File: src/rtl/mux4_rr_arbiter.sv
// Four-source round-robin arbiter driving a 4:1 data mux.
// An owner is preempted after HOLD_CYCLES cycles if another source is waiting.
module mux4_rr_arbiter #(
  parameter int HOLD_CYCLES = 4,
  parameter int DW          = 1
) (
  input  logic          clk,
  input  logic          rst,
  input  logic [3:0]    req,
  input  logic [DW-1:0] a,
  input  logic [DW-1:0] b,
  input  logic [DW-1:0] c,
  input  logic [DW-1:0] d,
  output logic [3:0]    gnt,
  output logic          sel1,
  output logic          sel2,
  output logic          busy,
  output logic [DW-1:0] y
);

  if (HOLD_CYCLES < 1 || HOLD_CYCLES > 15) begin : g_bad_hold
    $error("HOLD_CYCLES must be in 1..15");
  end

  typedef enum logic {IDLE, BUSY} state_t;

  localparam logic [3:0] CNT_LAST = 4'(HOLD_CYCLES - 1);

  state_t     state_reg, state_next;
  logic [3:0] gnt_reg, gnt_next;
  logic [1:0] sel_reg, sel_next;
  logic [1:0] ptr_reg, ptr_next;
  logic [3:0] cnt_reg, cnt_next;
  logic       busy_reg, busy_next;

  logic [3:0] cand;
  logic [3:0] rot;
  logic [1:0] off;
  logic [1:0] pick;
  logic       found;
  logic       do_grant;

  // While busy the current owner is never a candidate, so a switch always lands elsewhere.
  assign cand = (state_reg == IDLE) ? req : (req & ~gnt_reg);

  // rot[k] is the candidate k places after ptr in search order.
  for (genvar gi = 0; gi < 4; gi++) begin : g_rot
    assign rot[gi] = cand[ptr_reg + 2'(gi)];
  end

  always_comb begin
    off = 2'd0;
    if (rot[0])      off = 2'd0;
    else if (rot[1]) off = 2'd1;
    else if (rot[2]) off = 2'd2;
    else if (rot[3]) off = 2'd3;
  end

  assign found = |rot;
  assign pick  = ptr_reg + off;

  always_comb begin
    state_next = state_reg;
    gnt_next   = gnt_reg;
    sel_next   = sel_reg;
    ptr_next   = ptr_reg;
    cnt_next   = cnt_reg;
    do_grant   = 1'b0;

    case (state_reg)
      IDLE: begin
        gnt_next = 4'b0000;
        if (found) do_grant = 1'b1;
      end
      BUSY: begin
        if ((req & gnt_reg) == 4'b0000) begin
          if (found) begin
            do_grant = 1'b1;
          end else begin
            state_next = IDLE;
            gnt_next   = 4'b0000;
            cnt_next   = 4'd0;
          end
        end else if (cnt_reg == CNT_LAST) begin
          if (found) do_grant = 1'b1;
          else       cnt_next = 4'd0;
        end else begin
          cnt_next = cnt_reg + 4'd1;
        end
      end
      default: begin
        state_next = IDLE;
        gnt_next   = 4'b0000;
      end
    endcase

    if (do_grant) begin
      state_next = BUSY;
      gnt_next   = 4'b0001 << pick;
      sel_next   = pick;
      ptr_next   = pick + 2'd1;
      cnt_next   = 4'd0;
    end

    busy_next = (state_next == BUSY);
  end

  always_ff @(posedge clk or posedge rst) begin
    if (rst) begin
      state_reg <= IDLE;
      gnt_reg   <= 4'b0000;
      sel_reg   <= 2'b00;
      ptr_reg   <= 2'b00;
      cnt_reg   <= 4'd0;
      busy_reg  <= 1'b0;
    end else begin
      state_reg <= state_next;
      gnt_reg   <= gnt_next;
      sel_reg   <= sel_next;
      ptr_reg   <= ptr_next;
      cnt_reg   <= cnt_next;
      busy_reg  <= busy_next;
    end
  end

  assign gnt  = gnt_reg;
  assign sel1 = sel_reg[0];
  assign sel2 = sel_reg[1];
  assign busy = busy_reg;

  always_comb begin
    y = '0;
    if (busy_reg) begin
      case (sel_reg)
        2'd0:    y = a;
        2'd1:    y = b;
        2'd2:    y = c;
        default: y = d;
      endcase
    end
  end

endmodule

File: config.mk
export PLATFORM = asap7
export DESIGN_NAME = mux4_rr_arbiter
export DESIGN_NICKNAME = d
export VERILOG_FILES = /design/src/rtl/mux4_rr_arbiter.sv
export SDC_FILE = /design/constraint.sdc
export NUM_CORES = 1
export LEC_CHECK = 0
export ABC_AREA = 1
export BUFFER_PORTS_ARGS = -buffer_cell BUFx2_ASAP7_75t_R
export CAP_MARGIN = 20
export CORE_MARGIN = 1
export CORE_UTILIZATION = 30
export CORNER = TC
export DETAILED_ROUTE_END_ITERATION = 8
export PLACE_DENSITY_LB_ADDON = 0.1
export SLEW_MARGIN = 20
export SYNTH_ARGS = -nofsm -noshare
export SYNTH_HDL_FRONTEND = slang
export SYNTH_SLANG_ARGS = --single-unit
File: constraint.sdc
# times in ps, capacitances in fF
create_clock -name clk -period 340 [get_ports clk]
set_input_delay 51 -clock clk [delete_from_list [all_inputs] [get_ports clk]]
set_output_delay 51 -clock clk [all_outputs]
set_load 1 [all_outputs]
# --- After elaboration in Yosys (flattened, before gate mapping) ---
# Index checks and enable logic that the tools add are counted.
totals:
  ff_bits: 13
  wordCells: 61
op_classes:
  add_sub_neg: 6
  reduce_logical: 5
  shifts: 1
  n_eq_ne: 5
  bitwise: 4
  magnitude_cmp: 4
  mux: 31
ops:
  columns: ["cell", "count"]
  rows:
  - ["4-bit 2-to-1 mux", 9]
  - ["2-bit by 3-bit less-than comparator with 1-bit output, second input constant", 4]
  - ["1-bit 2-to-1 mux", 11]
  - ["4-bit bitwise AND", 2]
  - ["1-bit binary-select mux with 2-bit select", 4]
  - ["2-bit 2-to-1 mux", 4]
  - ["4-bit case mux with 2 select lines", 1]
  - ["2-bit by 1-bit adder with 2-bit output, second input constant", 2]
  - ["2-bit adder, second input constant", 2]
  - ["4-bit by 1-bit adder with 4-bit output, second input constant", 1]
  - ["4-bit by 2-bit equality test with 1-bit output, second input constant", 1]
  - ["4-bit logical NOT", 1]
  - ["4-bit NOT", 1]
  - ["4-bit OR reduction", 1]
  - ["1-bit by 2-bit left shift with 4-bit output, first input constant", 1]
  - ["3-bit by 1-bit inequality test with 1-bit output, second input constant", 1]
  - ["3-bit by 2-bit inequality test with 1-bit output, second input constant", 1]
  - ["1-bit case mux with 3 select lines", 1]
  - ["2-bit adder", 1]
  - ["2-bit by 1-bit equality test with 1-bit output, second input constant", 1]
  - ["2-bit equality test, second input constant", 1]
  - ["2-bit logical NOT", 1]
  - ["1-bit case mux with 2 select lines", 1]
  - ["2-bit AND reduction", 1]
  - ["other kinds (2)", 2]

# --- Longest topological paths before layout ---
# Gate-level depths: netlist (run 1).
depth:
  depth_word: 12
  depth_mapped: 12
  depth_no_buf: 11

# --- Worst setup path before layout (run 1) ---
# No wires, ideal clock.
synth_timing:
  kind: "register to register"
  startpoint: "reg ptr_reg[0]"
  endpoint: "reg ptr_reg[1]"
  stages_incl_launch_ff: 13
  t_arrival_ps: 293.1
  setup_ps: 23.8
  setup_slack_ps: 23.1
  synth_period_minus_slack_ps: 316.9
  cell_sequence: "DFFASRHQNx1 BUFx6f XOR2x2 INVx3 AOI21x1 NOR2x2 NOR2x2 INVx1 OAI21x1 NAND2x2 NOR2x1 OAI21x1 NAND2x1"
synth_via:
  elab_chain_cells: 9
  word_cells_on_any_way: 22
  classes_between: "5 x add/sub; 16 x mux; 1 x reduce/logical"
synth_rtl:
  columns: ["element", "line", "source"]
  rows:
  - ["start: declaration", "32", "logic [1:0] ptr_reg, ptr_next;"]
  - ["start signal: assignment", "120", "ptr_reg <= ptr_next;"]
  - ["2-bit adder", "48", "assign rot[gi] = cand[ptr_reg + 2'(gi)];"]
  - ["1-bit binary-select mux with 2-bit select", "48", null]
  - ["1-bit 2-to-1 mux (implied by the code)", "48", null]
  - ["2-bit 2-to-1 mux", "56", "else if (rot[3]) off = 2'd3;"]
  - ["2-bit 2-to-1 mux", "55", "else if (rot[2]) off = 2'd2;"]
  - ["2-bit 2-to-1 mux", "54", "else if (rot[1]) off = 2'd1;"]
  - ["2-bit 2-to-1 mux", "53", "if (rot[0]) off = 2'd0;"]
  - ["2-bit adder", "60", "assign pick = ptr_reg + off;"]
  - ["2-bit by 1-bit adder with 2-bit output", "101", "ptr_next = pick + 2'd1;"]
# Parallel ways exist; a longest one is shown, timed or not. The select of a mux whose other input is x is not followed.
# A chain may end at the register's enable or synchronous reset.

# --- Worst setup path in the final report (run 1) ---
# Same ends and word-level chain as after synthesis.

==> results.yml, run 1 <==
route:
  ant_nets: 0
  firstDrtPassIters: 3
  wl_per_cell_um: 1.478
  drc_errors: 0
  drt-total-wl_um: 340
  drt_first_iter_violations: 18
  viasPerCell: 5.270
  via_count: 1212
synth:
  yosysTopAreaCellShare: 0.2929
  async_reset_ff_frac: 1.000
  ys.warnings.count: 1
  yosys.area.top_type: "DFFASRHQNx1"
  synth_area_leaders: "DFFASRHQNx1, NAND2x1, OAI21x1"
  synthFlopType: "DFFASRHQNx1"
  syn_inst: 136
  netlist_area_um2: 16.83
  ys_seq_elements: 13
  syn_avg_cell_area_um2: 0.1237
  yosysSeqAreaShare: 0.2929
  ys_types: 25
floorplanning:
  pin_count: 18
  start_util: 0.3097
  rows: 27
  die_w_um: 9.488
  coreArea_um2: 54.33
  dieArea_um2: 90.02
  die_h_um: 9.488
placement:
  gp_congestion: 0.5279
  dp_slack_ps: 2.157
  dp_cells: 223
  post-dp-hpwl_um: 288
  portBuffers: 17
worst_setup_path:
  path_common_cell: "AOI21x1"
  r2r_start: "ptr_reg[0]"
  reg2reg_slack_ps: 14
  cpMaxStageDelayCell: "DFFASRHQNx1"
  r2r_cells: 11
  end_kind: "flop"
  start_kind: "flop"
  cp_top_family: "compound AO/OA/AOI/OAI gates"
  worstPathRequired_ps: 367
  crit_chain: "XOR2x2, INVx3, AOI21x1, NOR2x2, INVx1, OAI21x1, AOI21x1, INVx1, AOI21x1, OAI21x1, NAND2x1"
  crit_type: "reg -> reg"
  cp.arrival_ps: 353
  path_max_fanout: 5
  reg2reg_to: "ptr_reg[1]"
  path_buf_inv: 3
  critPathMaxStageDelay_ps: 84
clock_network:
  htree_levels: 1
  cts-hold-fix-buffers: 0
  cts_root_buf: "BUFx2"
  cts_buffers: 3
  clockBufferDepth: 2
  clk_pin_slew_ps: 27
  cts_tree: "built"
  clk_latency_ps: 43
  clkSinkCount: 13
global_routing:
  grt_first_pass_wirelength_um: 561
  grt_max_degree: 14
  grt_use_total: 0.04998
  grt_pass1_vias: 1199
  grt-ovfl-total: 0
timing:
  finalCriticalPeriod_ps: 326.2
  hold_viol_final: 0
  slew-limit-headroom: 0.6275
  min_period_over_period: 0.9594
  fin_ws_ps: 13.81
  finClkSkew_ps: 3.448
  slew_violations: 0
  setup_viol_count_final: 0
  worst_pin_slew_ps: 119.2
  max_freq_ghz: 3.066
final_layout:
  antenna_cells: 0
  stdcell_count: 230
  syn_to_final_growth_pct: 24.87
  num-nets-final: 187
  drive_gt1_frac: 0.3352
flow_run:
  drv_cap: 0
worst_hold_path:
  hp-class: "in -> async"
run_status:
  status: "completed"
-- worst register-to-register path, stage by stage (launching register included) --
cell and delay (ps):
DFFASRHQNx1 84, XOR2x2 53, INVx3 11, AOI21x1 18
NOR2x2 19, INVx1 15, OAI21x1 18, AOI21x1 21
INVx1 13, AOI21x1 21, OAI21x1 22, NAND2x1 17
-- Yosys cell counts, types with 4 or more instances --
| library cell | count |
|---|---|
| INVx1 | 21 |
| NAND2x1 | 19 |
| DFFASRHQNx1 | 13 |
| OAI21x1 | 12 |
| AOI21x1 | 11 |
| NOR2x1 | 11 |
| NOR2x2 | 5 |
| OA21x2 | 5 |
| AO32x1 | 4 |
| NAND2x2 | 4 |
-- through the flow --
step / util / hold WS (ps) / setup TNS [ps] / area (um2)
floorplan: - / 56.61 / 0 / 17.35
global placement: 0.3755 / 74.43 / 0 / 20.40
detailed placement: 0.3755 / 76.77 / 0 / 20.40
CTS: 0.3808 / 33.16 / 0 / 20.69
global route: 0.3867 / 35.55 / -0.7550 / 21.01
finish: 0.3867 / 31.53 / 0 / 21.01
-- placed cells by master, fill, tap and decap left out, types with 5 or more instances in the layout --
master       instances
NOR2x1              11
BUFx2               21
OA21x2               5
TIEHIx1             13
NAND2x1             19
INVx1               21
AOI21x1             11
BUFx3               10
OAI21x1             12
DFFASRHQNx1         13
NOR2x2               5
-- layout make-up --
cell class / count / area, um2
Tap cell: 54 / 1.575
Sequential cell: 13 / 4.928
Clock buffer: 4 / 0.2916
Timing Repair Buffer: 28 / 2.260
Tie cell: 13 / 0.5686
Inverter: 25 / 1.181
Multi-Input combinational cell: 93 / 10.21
Fill cell: 300 / 33.32
-- timing repair --
action / CTS / global route
setup buffers: 0 / 3
setup endpoints to repair: 0 / 5
resized for setup: 0 / 0
-- cell families after synthesis --
group           Yosys count  synth area share
compound gates           39            0.2608
buf+inv                  29           0.09792
other cells               1          0.002600
simple gates             51            0.3172
flops                    13            0.2929
xor+xnor                  3           0.02860
-- how the worst max path moves through the flow --
stage	start	end	slack (ps)	cells past startpoint
2_1_floorplan	ptr_reg[0]	ptr_reg[1]	23	12
3_3_place_gp	busy	ptr_reg[1]	4	11
3_5_place_dp	busy	ptr_reg[1]	2	11
4_1_cts	busy	ptr_reg[1]	4	11
5_1_grt	ptr_reg[0]	ptr_reg[1]	-0.8	11
6_report	ptr_reg[0]	ptr_reg[1]	14	11
-- per-layer routing --
| layer | up-vias | global-route usage | part of all wire | routed length (um) |
|---|---|---|---|---|
| M1 | 501 | - | - | - |
| M7 | - | 0 | 0 | 0 |
| M3 | 40 | 0.1039 | 0.50 | 171 |
| M2 | 665 | 0.1095 | 0.43 | 146 |
| M6 | 0 | 0 | 0 | 0 |
| M5 | 0 | 0.01248 | 0.015 | 5 |
| M4 | 6 | 0.01516 | 0.050 | 17 |
Power of run 1 is left out: the tool's default activity adds up to more than one toggle a clock period on the data nets, which glitch-free logic cannot reach.
==> inputs of run 2 (changes only) <==
--- a/config.mk
+++ b/config.mk
@@ -12,7 +12,6 @@
 export CORE_UTILIZATION = 30
 export CORNER = TC
 export DETAILED_ROUTE_END_ITERATION = 8
-export PLACE_DENSITY_LB_ADDON = 0.1
 export SLEW_MARGIN = 20
 export SYNTH_ARGS = -nofsm -noshare
 export SYNTH_HDL_FRONTEND = slang
==> run 2 against run 1 <==
Against the previous run: first-iteration DRC count grew 11%; design area down 0.69%; non-clock buffer count fell by 1; setup slack improved by 1.2 ps; via count up 0.83%; sequential cell count did not move; critical path depth shrank 1; die area is the same; maximum frequency grew 0.35%; largest cell class unchanged.
==> results.yml, run 2 (synthesis results as in run 1) <==
run_status:
  status: "completed"
timing:
  slew_violations: 0
  grt_setup_unrepaired: "false"
  max_freq_ghz: 3.077
  worst_pin_slew_ps: 112.6
  slew-limit-headroom: 0.6480
  finClkSkew_ps: 2.996
  finalCriticalPeriod_ps: 325.0
  tns_ps: 0
  setup_viol_count_final: 0
  min_period_over_period: 0.9560
  hold_viol_final: 0
placement:
  post-dp-hpwl_um: 267.9
  portBuffers: 17
  dp_cells: 222
  place_area_um2: 20.31
  gp_congestion: 0.5176
route:
  via_count: 1222
  wl_per_cell_um: 1.336
  drt-total-wl_um: 306
  drc_errors: 0
  drt_first_iter_violations: 20
  viasPerCell: 5.336
  firstDrtPassIters: 2
  ant_nets: 0
floorplanning:
  start_util: 0.3097
  dieArea_um2: 90.02
  coreArea_um2: 54.33
  die_h_um: 9.488
  die_w_um: 9.488
  pin_count: 18
  rows: 27
clock_network:
  cts-hold-fix-buffers: 0
  cts_buffers: 3
  clkSinkCount: 13
  clockBufferDepth: 2
  clk_latency_ps: 42
  cts_tree: "built"
  clk_pin_slew_ps: 24
  htree_levels: 1
  cts_root_buf: "BUFx2"
global_routing:
  grt-ovfl-total: 0
  grt_pass1_vias: 1131
  grt_first_pass_wirelength_um: 512
  grt_max_degree: 14
  grt_use_total: 0.04456
worst_setup_path:
  cp.arrival_ps: 349
  start_kind: "flop"
  crit_chain: "OAI21x1, NAND2x1, AOI21x1, NOR2x2, NOR2x2, NAND2x2, NAND2x2, AOI21x1, OAI21x1, NAND2x1"
  reg2reg_slack_ps: 15
  cp_top_family: "simple AND/OR/NAND/NOR gates"
  end_kind: "flop"
  path_buf_inv: 0
  worstPathRequired_ps: 364
  critPathMaxStageDelay_ps: 83
  cpMaxStageDelayCell: "DFFASRHQNx1"
  crit_type: "reg -> reg"
  path_max_fanout: 8
final_layout:
  stdcell_count: 229
  final_area_um2: 20.86
  antenna_cells: 0
  final_cell_mix: "INVx1, BUFx2, NAND2x1"
  syn_to_final_growth_pct: 24.01
  drive_gt1_frac: 0.3314
  num-nets-final: 186
flow_run:
  drv_cap: 0
worst_hold_path:
  hp-class: "in -> async"
run 2: worst paths after layout:
kind,start,end,depth (start not counted)
setup / recovery,busy,ptr_reg[1],10
hold / removal,rst,gnt[1],2
setup reg to reg,busy,ptr_reg[1],10
hold reg to reg,cnt_reg[3],cnt_reg[3],2
max in group asynchronous,rst,cnt_reg[1],2
min in group clk,req[0],busy,4
run 2: timing repair:
item	4_1_cts	5_1_grt
gates resized for setup	0	0
endpoints found under the setup margin	0	1
setup buffers	0	3
run 2: area by class of cell:
type                       instances  area, um2
fill                             284      33.46
multi-input combinational         93      10.21
sequential                        13      4.928
timing repair buffer              27      2.114
tap                               54      1.575
inverter                          25      1.181
tie                               13     0.5686
clock buffer                       4     0.2916
run 2: worst register-to-register path, delay by kind of cell, from the launching register on:
family	cells	stage delay, ps
simple gates	6	129
compound gates	4	96
flops	1	83
run 2: per-layer routing:
metal / vias to the layer above / track usage / share of wire / wire length, um
M7: - / 0 / 0 / 0
M6: 0 / 0 / 0 / 0
M5: 0 / 0.005278 / 0.026 / 8
M4: 14 / 0.01791 / 0.075 / 23
M3: 50 / 0.08904 / 0.51 / 155
M2: 659 / 0.1029 / 0.39 / 119
M1: 499 / - / - / -
run 2: stage by stage:
step                        util  worst slack [ps]  hold slack [ps]
after global placement    0.3739             16.00            74.67
after floorplan                -             23.10            56.61
final                     0.3841             14.96            30.70
after CTS                 0.3792             9.678            30.32
after detailed placement  0.3739             11.03            76.67
after global routing      0.3841             1.134            31.98
Power of run 2 is left out for the same reason.
==> inputs of run 3 (changes only) <==
--- a/config.mk
+++ b/config.mk
@@ -8,6 +8,7 @@
 export ABC_AREA = 1
 export BUFFER_PORTS_ARGS = -buffer_cell BUFx2_ASAP7_75t_R
 export CAP_MARGIN = 20
+export CORE_ASPECT_RATIO = 0.9
 export CORE_MARGIN = 1
 export CORE_UTILIZATION = 30
 export CORNER = TC
==> run 3 against run 2 <==
Against the previous run: routed wire length grew 2.6%; clock skew fell by 0.098 ps; first-iteration DRC count is 35% lower; maximum frequency decreased by 0.69%; global-route usage rose by 0.12 points; setup slack lost 2.3 ps; sequential cell count stayed put; non-clock buffer count unchanged; largest cell class unchanged; via count fell by 3.2%.
==> results.yml, run 3 (synthesis results as in run 1) <==
route:
  wl_per_cell_um: 1.383
  firstDrtPassIters: 3
  drt_first_iter_violations: 13
  drt-total-wl_um: 314
  drc_errors: 0
  wl_m2_um: 148
  via_count: 1183
  dr_wl_m3_um: 141
  m4_length_um: 20
  top_layer: "M5"
  viasPerCell: 5.211
  ant_nets: 0
placement:
  gp_congestion: 0.5211
  dp_slack_ps: 9.672
  portBuffers: 17
  post-dp-hpwl_um: 271.2
final_layout:
  antenna_cells: 0
  syn_to_final_growth_pct: 24.01
  multiInputGateArea_um2: 10.21
  final_cell_mix: "INVx1, BUFx2, NAND2x1"
  num-nets-final: 186
  fill_cells: 308
  drive_gt1_frac: 0.3314
  final_util: 0.3796
  ff_latch_area_um2: 4.928
clock_network:
  htree_levels: 1
  cts-hold-fix-buffers: 0
  clk_latency_ps: 41
  cts_buffers: 3
  clkSinkCount: 13
  clk_pin_slew_ps: 23
  clockBufferDepth: 2
  cts_tree: "built"
  cts_root_buf: "BUFx2"
worst_setup_path:
  cp.arrival_ps: 351
  crit_type: "reg -> reg"
  path_buf_inv: 1
  end_kind: "flop"
  path_max_fanout: 5
  path_common_cell: "OAI21x1"
  r2r_start: "busy"
  cp_top_family: "simple AND/OR/NAND/NOR gates"
  cpMaxStageDelayCell: "DFFASRHQNx1"
  worstPathRequired_ps: 363
  start_kind: "flop"
  critPathMaxStageDelay_ps: 83
  crit_chain: "OAI21x1, NAND2x1, AOI21x1, NOR2x2, NOR2x2, INVx1, OAI21x1, NAND2x2, NOR2x1, OAI21x1, NAND2x1"
  cp-startpoint: "busy"
timing:
  max_freq_ghz: 3.055
  finalCriticalPeriod_ps: 327.3
  fin_hold_ws_ps: 31.09
  min_period_over_period: 0.9626
  finClkSkew_ps: 2.898
  worst_pin_slew_ps: 109.2
  setup_viol_count_final: 0
  grt_setup_unrepaired: "false"
  fin_ws_ps: 12.71
  tns_ps: 0
  slew-limit-headroom: 0.6588
  slew_violations: 0
  hold_viol_final: 0
floorplanning:
  die_w_um: 9.894
  dieArea_um2: 90.08
  pin_count: 18
  coreArea_um2: 54.97
  die_h_um: 9.105
  start_util: 0.3061
  rows: 26
flow_run:
  drv_cap: 0
global_routing:
  grt_first_pass_wirelength_um: 510
  grt_pass1_vias: 1117
  grt-ovfl-total: 0
  grt_max_degree: 14
  grt_use_total: 0.04572
worst_hold_path:
  hp-class: "in -> async"
run_status:
  status: "completed"
[run 3: cell count changes in the layout (fill, tap and decap cells not counted)]
cell / before / now
BUFx3: 10 / 9
BUFx6f: 0 / 1
[run 3: layout make-up]
class,count,area share
repair buffers,27,0.1041
well taps,52,0.07268
clock buffers,4,0.01398
tie cells,13,0.02725
inverters,25,0.05660
flip-flops and latches,13,0.2362
multi-input cells,93,0.4892
[run 3: worst paths after layout]
kind / to / slack, ps / depth (start not counted)
max reg2reg: ptr_reg[1] / 13 / 11
min: cnt_reg[2] / 31 / 2
min in group clk: busy / 60 / 4
max: ptr_reg[1] / 13 / 11
min reg2reg: cnt_reg[3] / 73 / 2
max in group asynchronous: sel_reg[0] / 286 / 2
[run 3: metrics by stage]
| stage | area (um2) | instances |
|---|---|---|
| 2_1_floorplan | 17.35 | 148 |
| 3_3_place_gp | 20.25 | 220 |
| 3_5_place_dp | 20.25 | 220 |
| 4_1_cts | 20.54 | 224 |
| 5_1_grt | 20.86 | 227 |
| 6_report | 20.86 | 227 |
[run 3: what timing repair did]
action                                  CTS  global route
resized for setup                         0             1
setup buffers                             0             3
endpoints found under the setup margin    0             3
[run 3: routing by layer]
layer  vias to the layer above  track usage
M1                         499            -
M2                         643       0.1092
M3                          35      0.08418
M4                           6      0.02108
M5                           0     0.007389
M6                           0            0
M7                           -            0
[run 3: worst register-to-register path: cells and delay by family, from the launching register on]
family	cells	stage delay, ps
buf+inv	1	13
simple gates	6	118
compound gates	4	95
flops	1	83
Power of run 3 is left out for the same reason.
